<file path="config.mk">
export PLATFORM = asap7
export DESIGN_NAME = seg_scan
export DESIGN_NICKNAME = d
export VERILOG_FILES = /design/src/rtl/seg_pkg.sv /design/src/rtl/seg_lzb.sv /design/src/rtl/seg_scan.sv
export SDC_FILE = /design/constraint.sdc
export NUM_CORES = 1
export LEC_CHECK = 0
export ABC_AREA = 1
export BUFFER_PORTS_ARGS = -buffer_cell BUFx2_ASAP7_75t_R
export CORE_ASPECT_RATIO = 0.9
export CORE_MARGIN = 3
export CORE_UTILIZATION = 25
export CORNER = TC
export DETAILED_ROUTE_END_ITERATION = 16
export PLACE_DENSITY = 0.46
export SYNTH_ARGS = -nofsm -noshare
export SYNTH_HDL_FRONTEND = slang
export SYNTH_HIERARCHICAL = 1
export SYNTH_MINIMUM_KEEP_SIZE = 0
export SYNTH_SLANG_ARGS = --single-unit
</file>
<file path="constraint.sdc">
# times in ps, capacitances in fF
create_clock -name clk -period 1200 [get_ports clk]
set_input_delay 0 -clock clk [delete_from_list [all_inputs] [get_ports clk]]
set_output_delay 0 -clock clk [all_outputs]
set_load 10 [all_outputs]
</file>
<file path="src/rtl/seg_pkg.sv">
// Shared types and constants for the six-digit multiplexed display scanner.
package seg_pkg;

  localparam int unsigned NUM_DIGITS = 6;
  localparam int unsigned DIGIT_W    = 3;
  localparam int unsigned BCD_W      = 4 * NUM_DIGITS;

  localparam logic [NUM_DIGITS-1:0] SEL_OFF = 6'b111111;

  typedef enum logic [1:0] {
    S_OFF,
    S_DRIVE,
    S_GUARD
  } state_t;

  // One displayable frame: digits, decimal points and blanking enable
  typedef struct packed {
    logic                  lzb;
    logic [NUM_DIGITS-1:0] dp;
    logic [BCD_W-1:0]      bcd;
  } frame_t;

  // Active-low one-hot select for a digit index
  function automatic logic [NUM_DIGITS-1:0] digit_sel(input logic [DIGIT_W-1:0] idx);
    return ~(NUM_DIGITS'(1) << idx);
  endfunction

endpackage

</file>
<file path="src/rtl/seg_lzb.sv">
// Leading-zero blank mask: a digit is blanked while it and every higher digit
// read zero with no decimal point; digit 0 always stays lit.
module seg_lzb
  import seg_pkg::*;
(
  input  logic [BCD_W-1:0]      bcd,
  input  logic [NUM_DIGITS-1:0] dp,
  input  logic                  lzb,
  output logic [NUM_DIGITS-1:0] blank_c
);

  logic lead;

  always_comb begin
    lead    = 1'b1;
    blank_c = '0;
    for (int i = NUM_DIGITS - 1; i > 0; i--) begin
      lead       = lead && (bcd[4*i +: 4] == 4'd0) && !dp[i];
      blank_c[i] = lzb && lead;
    end
  end

endmodule

</file>
<file path="src/rtl/seg_scan.sv">
// Six-digit display scanner: holds one frame, cycles digits with a guard gap,
// and swaps in new data only at frame boundaries.
module seg_scan
  import seg_pkg::*;
#(
  parameter int unsigned SCAN_DIV = 50000,
  parameter int unsigned GUARD    = 50
) (
  input  logic                  clk,
  input  logic                  reset,
  input  logic [BCD_W-1:0]      bcd,
  input  logic [NUM_DIGITS-1:0] dp_in,
  input  logic                  lzb,
  input  logic                  in_valid,
  output logic                  in_ready,
  output logic [NUM_DIGITS-1:0] sel,
  output logic [3:0]            code,
  output logic                  dp,
  output logic                  frame_done
);

  localparam int unsigned CNT_MAX = (SCAN_DIV > GUARD) ? SCAN_DIV : GUARD;
  localparam int unsigned CNT_W   = (CNT_MAX > 1) ? $clog2(CNT_MAX) : 1;

  localparam logic [CNT_W-1:0]   DRIVE_LAST = CNT_W'(SCAN_DIV - 1);
  localparam logic [CNT_W-1:0]   GUARD_LAST = CNT_W'((GUARD > 0) ? GUARD - 1 : 0);
  localparam logic [DIGIT_W-1:0] LAST_DIGIT = DIGIT_W'(NUM_DIGITS - 1);

  state_t               state, nxt_state;
  logic [DIGIT_W-1:0]   digit, nxt_digit, digit_inc;
  logic [CNT_W-1:0]     cnt, nxt_cnt;
  frame_t               disp, pend, offer, disp_nxt;
  logic                 pend_full;
  logic                 accept, frame_end, boundary, commit, nxt_drive;
  logic [NUM_DIGITS-1:0] blank_c;

  assign offer     = {lzb, dp_in, bcd};
  assign accept    = in_valid && in_ready;
  assign frame_end = (state == S_DRIVE) && (digit == LAST_DIGIT) && (cnt == DRIVE_LAST);
  assign boundary  = (state == S_OFF) || frame_end;
  assign commit    = boundary && (accept || pend_full);
  // A same-edge offer at a boundary bypasses the pending register
  assign disp_nxt  = commit ? (accept ? offer : pend) : disp;
  assign digit_inc = (digit == LAST_DIGIT) ? '0 : digit + DIGIT_W'(1);
  assign nxt_drive = (nxt_state == S_DRIVE);

  // Blank mask follows the frame that will be on screen next cycle
  seg_lzb u_lzb (
    .bcd     (disp_nxt.bcd),
    .dp      (disp_nxt.dp),
    .lzb     (disp_nxt.lzb),
    .blank_c (blank_c)
  );

  always_comb begin
    nxt_state = state;
    nxt_digit = digit;
    nxt_cnt   = cnt;
    case (state)
      S_OFF: begin
        if (commit) begin
          nxt_state = S_DRIVE;
          nxt_digit = '0;
          nxt_cnt   = '0;
        end
      end
      S_DRIVE: begin
        if (cnt == DRIVE_LAST) begin
          nxt_cnt = '0;
          if (GUARD == 0) begin
            nxt_digit = digit_inc;
          end else begin
            nxt_state = S_GUARD;
          end
        end else begin
          nxt_cnt = cnt + CNT_W'(1);
        end
      end
      S_GUARD: begin
        if (cnt == GUARD_LAST) begin
          nxt_state = S_DRIVE;
          nxt_digit = digit_inc;
          nxt_cnt   = '0;
        end else begin
          nxt_cnt = cnt + CNT_W'(1);
        end
      end
      default: nxt_state = S_OFF;
    endcase
  end

  // Outputs are registered from next-state so they line up with the state registers
  always_ff @(posedge clk) begin
    if (reset) begin
      state      <= S_OFF;
      digit      <= '0;
      cnt        <= '0;
      disp       <= '0;
      pend       <= '0;
      pend_full  <= 1'b0;
      in_ready   <= 1'b1;
      sel        <= SEL_OFF;
      code       <= 4'd0;
      dp         <= 1'b0;
      frame_done <= 1'b0;
    end else begin
      state <= nxt_state;
      digit <= nxt_digit;
      cnt   <= nxt_cnt;
      disp  <= disp_nxt;

      if (accept && !boundary) begin
        pend      <= offer;
        pend_full <= 1'b1;
        in_ready  <= 1'b0;
      end else if (commit) begin
        pend_full <= 1'b0;
        in_ready  <= 1'b1;
      end

      sel        <= (nxt_drive && !blank_c[nxt_digit]) ? digit_sel(nxt_digit) : SEL_OFF;
      code       <= nxt_drive ? disp_nxt.bcd[{nxt_digit, 2'b00} +: 4] : 4'd0;
      dp         <= nxt_drive && disp_nxt.dp[nxt_digit];
      frame_done <= nxt_drive && (nxt_digit == LAST_DIGIT) && (nxt_cnt == DRIVE_LAST);
    end
  end

endmodule

</file>
<file path="asap7_excerpts/config.mk">
# Excerpt of asap7/config.mk
# The design's config.mk overrides what is set with ?=.
export DONT_USE_CELLS          = *x1p*_ASAP7* *xp*_ASAP7*
export DONT_USE_CELLS          += SDF* ICG*
export MIN_ROUTING_LAYER       ?= M2
export MIN_CLK_ROUTING_LAYER   ?= M4
export MAX_ROUTING_LAYER       ?= M7
</file>
<file path="asap7_excerpts/tech.lef">
# Excerpt of asap7/lef/asap7_tech_1x_201209.lef
LAYER M1
  TYPE ROUTING ;
  DIRECTION VERTICAL ;
  PITCH 0.036 ;
  WIDTH 0.018 ;
END M1
LAYER M2
  TYPE ROUTING ;
  DIRECTION HORIZONTAL ;
  WIDTH 0.018 ;
  PITCH 0.045 0.036 ;
END M2
LAYER M3
  TYPE ROUTING ;
  DIRECTION VERTICAL ;
  PITCH 0.036 ;
  WIDTH 0.018 ;
END M3
LAYER M4
  TYPE ROUTING ;
  DIRECTION HORIZONTAL ;
  PITCH 0.048 ;
  WIDTH 0.024 ;
END M4
LAYER M5
  TYPE ROUTING ;
  DIRECTION VERTICAL ;
  PITCH 0.048 ;
  WIDTH 0.024 ;
END M5
LAYER M6
  TYPE ROUTING ;
  DIRECTION HORIZONTAL ;
  PITCH 0.064 ;
  WIDTH 0.032 ;
END M6
LAYER M7
  TYPE ROUTING ;
  DIRECTION VERTICAL ;
  PITCH 0.064 ;
  WIDTH 0.032 ;
  TYPE ROUTING ;
  DIRECTION VERTICAL ;
END M7
# Excerpt of asap7/lef/asap7sc7p5t_28_R_1x_220121a.lef
SITE asap7sc7p5t
  CLASS CORE ;
  SIZE 0.054 BY 0.270 ;
END asap7sc7p5t
</file>
<file path="asap7_excerpts/setRC.tcl">
# Excerpt of asap7/setRC.tcl
# Resistance in kohm and capacitance in fF, per um of wire. Final timing uses extracted values instead.
set_layer_rc -layer M2 -resistance 4.62311E-02 -capacitance 1.84542E-01
set_layer_rc -layer M3 -resistance 3.63251E-02 -capacitance 1.53955E-01
set_layer_rc -layer M4 -resistance 2.03083E-02 -capacitance 1.89434E-01
set_layer_rc -layer M5 -resistance 1.93005E-02 -capacitance 1.71593E-01
set_layer_rc -layer M6 -resistance 1.18619E-02 -capacitance 1.76146E-01
set_layer_rc -layer M7 -resistance 1.25311E-02 -capacitance 1.47030E-01
set_wire_rc -signal -resistance 3.23151E-02 -capacitance 1.73323E-01
set_wire_rc -clock -resistance 5.13971E-02 -capacitance 1.44549E-01
</file>
<file path="asap7_excerpts/cells.lib">
/* Excerpt of the cell library that the flow read, with its values unchanged. Cells: for some kinds
   of gate, the type with the most total area after synthesis. It also covers part of the worst
   setup path after synthesis. Delay tables are given for some arcs of that path, cut to the rows
   and columns near its slews and loads. Where several tables fit an arc's edges, the slowest sets
   its delay; tables that set no delay on this path are left out. The other tables are samples, cut
   to their first index points. All files have the units and conditions of the first. Other cells,
   attributes and tables are omitted. */
/* asap7/lib/NLDM/asap7sc7p5t_AO_RVT_TT_nldm_211120.lib.gz */
library (asap7sc7p5t_AO_RVT_TT_nldm_211120) {
  delay_model : table_lookup;
  capacitive_load_unit (1,ff);
  leakage_power_unit : "1pW";
  time_unit : "1ps";
  voltage_unit : "1V";
  input_threshold_pct_fall : 50;
  input_threshold_pct_rise : 50;
  nom_temperature : 25;
  nom_voltage : 0.7;
  output_threshold_pct_fall : 50;
  output_threshold_pct_rise : 50;
  slew_lower_threshold_pct_fall : 10;
  slew_lower_threshold_pct_rise : 10;
  slew_upper_threshold_pct_fall : 90;
  slew_upper_threshold_pct_rise : 90;
  operating_conditions (PVT_0P7V_25C) {
    process : 1;
    temperature : 25;
    voltage : 0.7;
  }
  lu_table_template (delay_template_7x7_x1) {
    variable_1 : input_net_transition;
    variable_2 : total_output_net_capacitance;
  }
  cell (AOI21x1_ASAP7_75t_R) {
    area : 0.11664;
    pin (Y) {
      direction : output;
      function : "(!A1 * !B) + (!A2 * !B)";
      max_capacitance : 23.04;
      timing () {
        related_pin : "B";
        timing_sense : negative_unate;
        timing_type : combinational;
        when : "(A1 * !A2)";
        cell_fall (delay_template_7x7_x1) {
          index_1 ("10, 20, 40");
          index_2 ("5.76, 11.52");
          values ( \
            "21.1245, 35.29", \
            "24.5138, 38.6495", \
            "31.7754, 45.9512" \
          );
        }
      }
    }
    pin (A1) {
      direction : input;
      capacitance : 1.11252;
      rise_capacitance : 1.09883;
      fall_capacitance : 1.11252;
    }
    pin (A2) {
      direction : input;
      capacitance : 0.963289;
      rise_capacitance : 0.963289;
      fall_capacitance : 0.962465;
    }
    pin (B) {
      direction : input;
      capacitance : 1.13437;
      rise_capacitance : 1.13437;
      fall_capacitance : 1.1324;
    }
  }
}
/* asap7/lib/NLDM/asap7sc7p5t_INVBUF_RVT_TT_nldm_220122.lib.gz */
library (asap7sc7p5t_INVBUF_RVT_TT_nldm_211120) {
  lu_table_template (delay_template_7x7_x1) {
    variable_1 : input_net_transition;
    variable_2 : total_output_net_capacitance;
  }
  cell (BUFx6f_ASAP7_75t_R) {
    area : 0.1458;
    pin (Y) {
      direction : output;
      function : "A";
      max_capacitance : 184.32;
      timing () {
        related_pin : "A";
        timing_sense : positive_unate;
        timing_type : combinational;
        cell_fall (delay_template_7x7_x1) {
          index_1 ("10, 20, 40");
          index_2 ("2.88, 5.76, 11.52");
          values ( \
            "17.6858, 19.9362, 23.7036", \
            "21.2604, 23.4789, 27.2467", \
            "27.2737, 29.6023, 33.501" \
          );
        }
      }
    }
    pin (A) {
      direction : input;
      capacitance : 1.20287;
      rise_capacitance : 1.20169;
      fall_capacitance : 1.20287;
    }
  }
  cell (INVx1_ASAP7_75t_R) {
    area : 0.04374;
    pin (Y) {
      direction : output;
      function : "!A";
      max_capacitance : 46.08;
      timing () {
        related_pin : "A";
        timing_sense : negative_unate;
        timing_type : combinational;
        cell_fall (delay_template_7x7_x1) {
          index_1 ("5, 10, 20, 40");
          index_2 ("0.72, 1.44");
          values ( \
            "6.00518, 8.39622", \
            "7.71302, 10.1596", \
            "10.1061, 13.3743", \
            "13.269, 17.8226" \
          );
        }
      }
    }
    pin (A) {
      direction : input;
      capacitance : 0.619928;
      rise_capacitance : 0.619928;
      fall_capacitance : 0.619647;
    }
  }
}
/* asap7/lib/NLDM/asap7sc7p5t_OA_RVT_TT_nldm_211120.lib.gz */
library (asap7sc7p5t_OA_RVT_TT_nldm_211120) {
  lu_table_template (delay_template_7x7_x1) {
    variable_1 : input_net_transition;
    variable_2 : total_output_net_capacitance;
  }
  cell (OAI21x1_ASAP7_75t_R) {
    area : 0.11664;
    leakage_power () {
      value : 140.085;
    }
    pin (Y) {
      direction : output;
      function : "(!A1 * !A2) + (!B)";
      max_capacitance : 46.08;
      timing () {
        related_pin : "A1";
        timing_sense : negative_unate;
        timing_type : combinational;
        cell_rise (delay_template_7x7_x1) {
          index_1 ("5, 10, 20");
          index_2 ("0.72, 1.44");
          values ( \
            "10.3316, 13.1814", \
            "11.8486, 14.727", \
            "14.9952, 18.023" \
          );
        }
      }
    }
    pin (A1) {
      direction : input;
      capacitance : 1.1124;
      rise_capacitance : 1.1124;
      fall_capacitance : 1.09705;
    }
    pin (A2) {
      direction : input;
      capacitance : 0.952497;
      rise_capacitance : 0.952497;
      fall_capacitance : 0.952422;
    }
    pin (B) {
      direction : input;
      capacitance : 1.25069;
      rise_capacitance : 1.24855;
      fall_capacitance : 1.25069;
    }
  }
}
/* asap7/lib/NLDM/asap7sc7p5t_SEQ_RVT_TT_nldm_220123.lib */
library (asap7sc7p5t_SEQ_RVT_TT_nldm_220123) {
  power_lut_template (passive_power_template_7x1) {
    variable_1 : input_transition_time;
  }
  cell (DFFHQNx1_ASAP7_75t_R) {
    area : 0.2916;
    leakage_power () {
      value : 229.737;
    }
    pin (QN) {
      direction : output;
      function : "IQN";
      max_capacitance : 46.08;
    }
    pin (CLK) {
      direction : input;
      capacitance : 0.474736;
      rise_capacitance : 0.474467;
      fall_capacitance : 0.474736;
      internal_power () {
        when : "(!D * !QN)";
        fall_power (passive_power_template_7x1) {
          index_1 ("5, 10");
          values ( \
            "0.573837, 0.570405" \
          );
        }
      }
    }
    pin (D) {
      direction : input;
      capacitance : 0.558822;
      rise_capacitance : 0.558822;
      fall_capacitance : 0.555706;
    }
    ff (IQN,IQNN) {
      clocked_on : "CLK";
      next_state : "!D";
    }
  }
}
/* asap7/lib/NLDM/asap7sc7p5t_SIMPLE_RVT_TT_nldm_211120.lib.gz */
library (asap7sc7p5t_SIMPLE_RVT_TT_nldm_211120) {
  lu_table_template (delay_template_7x7_x1) {
    variable_1 : input_net_transition;
    variable_2 : total_output_net_capacitance;
  }
  cell (AND2x2_ASAP7_75t_R) {
    area : 0.08748;
    pin (Y) {
      direction : output;
      function : "(A * B)";
      max_capacitance : 92.16;
      timing () {
        related_pin : "A";
        timing_sense : positive_unate;
        timing_type : combinational;
        cell_fall (delay_template_7x7_x1) {
          index_1 ("20, 40");
          index_2 ("2.88, 5.76");
          values ( \
            "28.5315, 33.8085", \
            "35.2617, 40.5906" \
          );
        }
      }
    }
    pin (A) {
      direction : input;
      capacitance : 0.483326;
      rise_capacitance : 0.483326;
      fall_capacitance : 0.470103;
    }
    pin (B) {
      direction : input;
      capacitance : 0.526322;
      rise_capacitance : 0.526025;
      fall_capacitance : 0.526322;
    }
  }
  cell (NAND2x1_ASAP7_75t_R) {
    area : 0.08748;
    leakage_power () {
      value : 91.2355;
    }
    pin (Y) {
      direction : output;
      function : "(!A) + (!B)";
      max_capacitance : 46.08;
    }
    pin (A) {
      direction : input;
      capacitance : 0.990183;
      rise_capacitance : 0.990183;
      fall_capacitance : 0.953971;
    }
    pin (B) {
      direction : input;
      capacitance : 0.990331;
      rise_capacitance : 0.988843;
      fall_capacitance : 0.990331;
    }
  }
  cell (NAND3x1_ASAP7_75t_R) {
    area : 0.16038;
    pin (Y) {
      direction : output;
      function : "(!A) + (!B) + (!C)";
      max_capacitance : 46.08;
      timing () {
        related_pin : "B";
        timing_sense : negative_unate;
        timing_type : combinational;
        cell_rise (delay_template_7x7_x1) {
          index_1 ("20, 40, 80");
          index_2 ("0.72, 1.44, 2.88");
          values ( \
            "17.5412, 20.597, 26.4551", \
            "23.6048, 27.4735, 33.9196", \
            "32.4495, 37.5574, 46.3341" \
          );
        }
      }
    }
    pin (A) {
      direction : input;
      capacitance : 1.29358;
      rise_capacitance : 1.29249;
      fall_capacitance : 1.29358;
    }
    pin (B) {
      direction : input;
      capacitance : 1.26033;
      rise_capacitance : 1.26033;
      fall_capacitance : 1.20717;
    }
    pin (C) {
      direction : input;
      capacitance : 1.208;
      rise_capacitance : 1.208;
      fall_capacitance : 1.14982;
    }
  }
  cell (NOR2x1_ASAP7_75t_R) {
    area : 0.08748;
    leakage_power () {
      value : 82.0628;
    }
    pin (Y) {
      direction : output;
      function : "(!A * !B)";
      max_capacitance : 46.08;
      timing () {
        related_pin : "A";
        timing_sense : negative_unate;
        timing_type : combinational;
        cell_rise (delay_template_7x7_x1) {
          index_1 ("5, 10, 20, 40");
          index_2 ("0.72, 1.44, 2.88");
          values ( \
            "9.49606, 12.3667, 18.0219", \
            "11.0345, 13.9278, 19.6124", \
            "13.4771, 16.6966, 22.4117", \
            "16.7342, 20.6124, 27.3509" \
          );
        }
      }
    }
    pin (A) {
      direction : input;
      capacitance : 1.00136;
      rise_capacitance : 0.963743;
      fall_capacitance : 1.00136;
    }
    pin (B) {
      direction : input;
      capacitance : 1.01718;
      rise_capacitance : 1.01718;
      fall_capacitance : 1.01471;
    }
  }
}
</file>
The excerpt's cells in the synthesized netlist
- cells by type (cell ; count ; area (µm²)):
    DFFHQNx1 ; 97 ; 28.285
    NAND2x1 ; 107 ; 9.360
    NOR2x1 ; 96 ; 8.398
    OAI21x1 ; 45 ; 5.249
    AND2x2 ; 54 ; 4.724
    AOI21x1 ; 35 ; 4.082
    INVx1 ; 57 ; 2.493
    NAND3x1 ; 10 ; 1.604
    BUFx6f ; 3 ; 0.437
    other types (19) ; 188 ; 18.633
    all cells ; 692 ; 83.266

Cell delays on the worst setup path before layout
No wires, ideal clock.
- path type: flip-flop to flip-flop
- clock arrival at the launching flip-flop: 0.0 ps
- arc by arc (cell ; arc ; transitions ; input slew (ps) ; load (fF) ; cell delay (ps) ; arrival at the output (ps)):
    DFFHQNx1 ; CLK to QN ; rise to rise ; 0.0 ; 4.17 ; 63.9 ; 63.9
    NOR2x1 ; A to Y ; rise to fall ; 47.7 ; 2.04 ; 26.2 ; 90.1
    AND2x2 ; A to Y ; fall to fall ; 27.5 ; 3.03 ; 31.3 ; 121.4
    NAND2x2 ; B to Y ; fall to rise ; 15.4 ; 2.08 ; 13.4 ; 134.8
    NOR2x1 ; A to Y ; rise to fall ; 18.2 ; 1.51 ; 16.0 ; 150.9
    AOI21x1 ; A2 to Y ; fall to rise ; 17.4 ; 5.99 ; 34.2 ; 185.0
    NOR2x2 ; B to Y ; rise to fall ; 58.0 ; 2.90 ; 22.7 ; 207.7
    BUFx6f ; A to Y ; fall to fall ; 23.8 ; 9.76 ; 27.3 ; 235.0
    BUFx3 ; A to Y ; fall to fall ; 16.0 ; 5.98 ; 26.8 ; 261.8
    AO21x1 ; A1 to Y ; fall to fall ; 18.0 ; 0.53 ; 23.0 ; 284.8
    BUFx2 ; A to Y ; fall to fall ; 8.8 ; 2.73 ; 22.5 ; 307.3
    NOR2x1 ; A to Y ; fall to rise ; 13.9 ; 0.99 ; 13.1 ; 320.4
    NAND2x1 ; B to Y ; rise to fall ; 14.7 ; 2.04 ; 13.4 ; 333.8
    NOR2x2 ; B to Y ; fall to rise ; 17.3 ; 3.96 ; 17.3 ; 351.1
    NAND2x2 ; B to Y ; rise to fall ; 23.3 ; 2.95 ; 14.0 ; 365.2
    INVx1 ; A to Y ; fall to rise ; 16.2 ; 0.62 ; 10.0 ; 375.2
    INVx1 ; A to Y ; rise to fall ; 10.8 ; 1.10 ; 9.2 ; 384.4
    OAI21x1 ; A1 to Y ; fall to rise ; 10.3 ; 1.13 ; 13.6 ; 398.0
    AOI21x1 ; B to Y ; rise to fall ; 19.7 ; 6.81 ; 27.0 ; 425.0
    NAND3x1 ; B to Y ; fall to rise ; 49.2 ; 0.56 ; 24.7 ; 449.7
- arrival time: 449.7 ps
- required time: 1179.5 ps
- slack: 729.8 ps

==> results.md <==
* Status: completed
* Sequential area share after synthesis at 34.0%
* # diodes at 0
* Final setup TNS at 0 ps
* Distinct cell type count after synthesis at 28
* Area delta synth->final at 17.0%
* Crit path time final at 571 ps
* Routability cong. at 0.529
* M3 GRT Util at 6.65%
* Layout cell share with drive strength beyond 1 at 35.4%
* VDD IR max at 626 µV
* Chip Height at 23.3 µm
* Crit Path Max Fanout at 54
* Root buffer cell: BUFx4
* Max-cap viol count at 0
* Crit path required time at 1253 ps
* Max frequency at 1750 MHz
* # port buffers at 46
* Pwr per Cell Area at 2320 nW/µm²
* Worst skew pair latency at 70 ps
* Relative slew slack at 34.2%
* Syn Area/Cell at 0.120 µm²
* Crit path kind: reg -> reg
* Final Hold Vio Count at 0
* RR Endpoint: sel[0]
* GRT M2 Usage at 8.92%
* Vias in the first global route at 5,415
* Full die area at 588 µm²
* I/O Pins at 47
* Static Leak at 85.9 nW
* Post-DP HPWL at 1270 µm
* Worst Setup SP: cnt[6]
* Slew Limit Fails at 0
* Worst-path clk slew at 31 ps
* Top post-synthesis cells by area: DFFHQNx1, NAND2x1, NOR2x1
* Clk_skew at 5.54 ps
* Row count at 63
* Slew @ Worst Pin at 211 ps
* Fin crit share at 47.6%
* M4 Usage GRT at 1.36%
* DRT antenna net count at 0
* WHS at 3.75 ps
* Total GRT Usage at 3.71%
* # Post-CTS Setup Buffers at 0
* TritonCTS clock tree: done
* Grt total ovfl at 0
* CP Capture Type: flip-flop
* CTS H-tree depth at 3
* Clk buf depth at 2
* Fill cell count at 1,585
* Post-synth top area share at 34.0%
* Hold-critical path depth at 5
* Num CTS Buffers at 9
* Largest area contributor in the netlist: DFFHQNx1
* Critical Path End: sel[0]
* HP Class: in -> reg
* Reg-to-reg setup timing slack at 629 ps
* WL per Instance at 1.87 µm
* FF-to-FF path depth at 18
* Drt first pass iters at 3
* Drt total wl at 1760 µm
* Final setup vio count at 0
* Final nets at 845
* Vias per cell at 5.93
* Mapped Cells at 692
* Post-Syn Area at 83.3 µm²
* Largest net degree at the start of global routing at 69
* RR Startpoint: cnt[6]
* Syn. warnings at 33
* Unrepaired setup endpoints after global routing: no
* Post-Syn Nets at 726
* Most used routing layer: M2
* Initial core utilization at 25.5%
* CP Launch Type: flip-flop
* Critical Path AT at 624 ps
* Vias after detailed routing at 5,589
* First-pass GRT wire length at 2800 µm
* Flops & latches, synth at 97
* Iter 0 DRT Violations at 130
* Core Region at 326 µm²
* Die span in x at 25.2 µm
* TritonCTS Sinks at 97
* DR DRC count at 0
[how the worst min path moves through the flow]
stage / endpoint / from / slack (ps)
6_report: in_ready / in_valid / 4
5_1_grt: in_ready / in_valid / 0.6
4_1_cts: pend[7] / bcd[7] / 0.007
3_5_place_dp: pend[4] / bcd[4] / 30
3_3_place_gp: pend[4] / bcd[4] / 30
2_1_floorplan: pend[13] / bcd[13] / 11
[cells in the final DEF (no fill, tap or decap), drive strengths merged, types with 11 or more instances in the layout]
master | netlist | final
AO21 | 51 | 51
NOR2 | 104 | 104
OA21 | 11 | 11
AND2 | 55 | 55
INV | 65 | 66
AOI21 | 35 | 35
BUF | 42 | 162
DFFHQN | 97 | 97
OAI21 | 45 | 45
NAND2 | 113 | 113
OA211 | 26 | 26
[logic make-up (layout without fill, tap and decap cells)]
kind of cell / Yosys count / after routing / synth area share, %
xor gates and xnor gates: 1 / 1 / 0.193
buffers and inverters: 107 / 231 / 7.55
and+or+nand+nor: 311 / 311 / 35.5
other: 1 / 1 / 0.0525
DFF: 97 / 97 / 34.0
AOI/OAI and AO/OA: 175 / 175 / 22.8
[metal layers]
| metal | vias up | wire (µm) |
|---|---|---|
| M6 | 0 | 0 |
| M1 | 2454 | - |
| M2 | 2991 | 848 |
| M7 | - | 0 |
| M3 | 110 | 760 |
| M5 | 0 | 54 |
| M4 | 34 | 96 |
[where the power goes]
group	internal, W	switching, W
logic	0.0000232	0.0000311
clock network	0.0000293	0.0000373
registers	0.000102	0.00000315
total	0.000155	0.0000715
[layout make-up]
type | instances | area, µm² | share of cell area (%)
multi-input cells | 487 | 48.7 | 49.9
flip-flops and latches | 97 | 28.3 | 29.0
repair buffers | 150 | 11.0 | 11.3
well taps | 126 | 3.67 | 3.77
inverters | 65 | 3.02 | 3.10
clock buffers | 12 | 1.68 | 1.72
clock inverters | 4 | 1.06 | 1.09
tie cells | 1 | 0.0437 | 0.0449
[Yosys cell counts]
master,instances
AND2x2,54
AOI22x1,6
NOR2x1,96
NAND3x1,10
NAND2x1,107
NAND2x2,6
INVx3,1
OA21x2,11
OR2x2,5
OAI22x1,1
XOR2x2,1
AOI21x1,35
BUFx6f,3
AND2x4,1
OA211x2,26
AND3x1,6
INVx1,57
NOR3x1,9
BUFx3,2
OAI21x1,45
AND4x1,4
OR3x1,5
NOR2x2,8
AO21x1,51
TIELOx1,1
DFFHQNx1,97
INVx2,7
BUFx2,37
[critical path, cell delays in order (launching register included)]
cell and delay, ps:
DFFHQNx1 81, INVx2 19, NAND2x1 16, NOR2x1 14, NAND2x1 21, NOR2x1 19, AOI21x1 38, NOR2x2 30
BUFx3 74, AO21x1 58, NOR2x1 16, NAND2x1 15, NOR2x2 18, NAND2x2 15, INVx1 11, INVx1 10
OAI21x1 14, AOI21x1 29, NAND3x1 28
[what timing repair did]
action / in CTS / in global routing
hold buffers: 98 / 2
gates resized for setup: 0 / 0
hold endpoints to repair: 76 / 2
[flip-flops by register name, summed over array words and instances, names as in the netlist]
name	cells
sel	6
code	4
cnt	16
digit	3
in_ready	1
state	2
disp	31
pend	31
pend_full	1
frame_done	1
dp	1
[through the flow]
step                      cell area (µm²)  std cells  worst slack, ps  util [%]  total power, W
after floorplan                      83.3        692              730         -        0.000154
after global placement               87.4        826              645      26.8        0.000159
after detailed placement             87.4        826              639      26.8        0.000159
after CTS                            97.3        940              633      29.8        0.000229
after global routing                 97.4        942              593      29.9        0.000235
final                                97.4        942              629      29.9        0.000226
(Power assumes the default switching activity.)
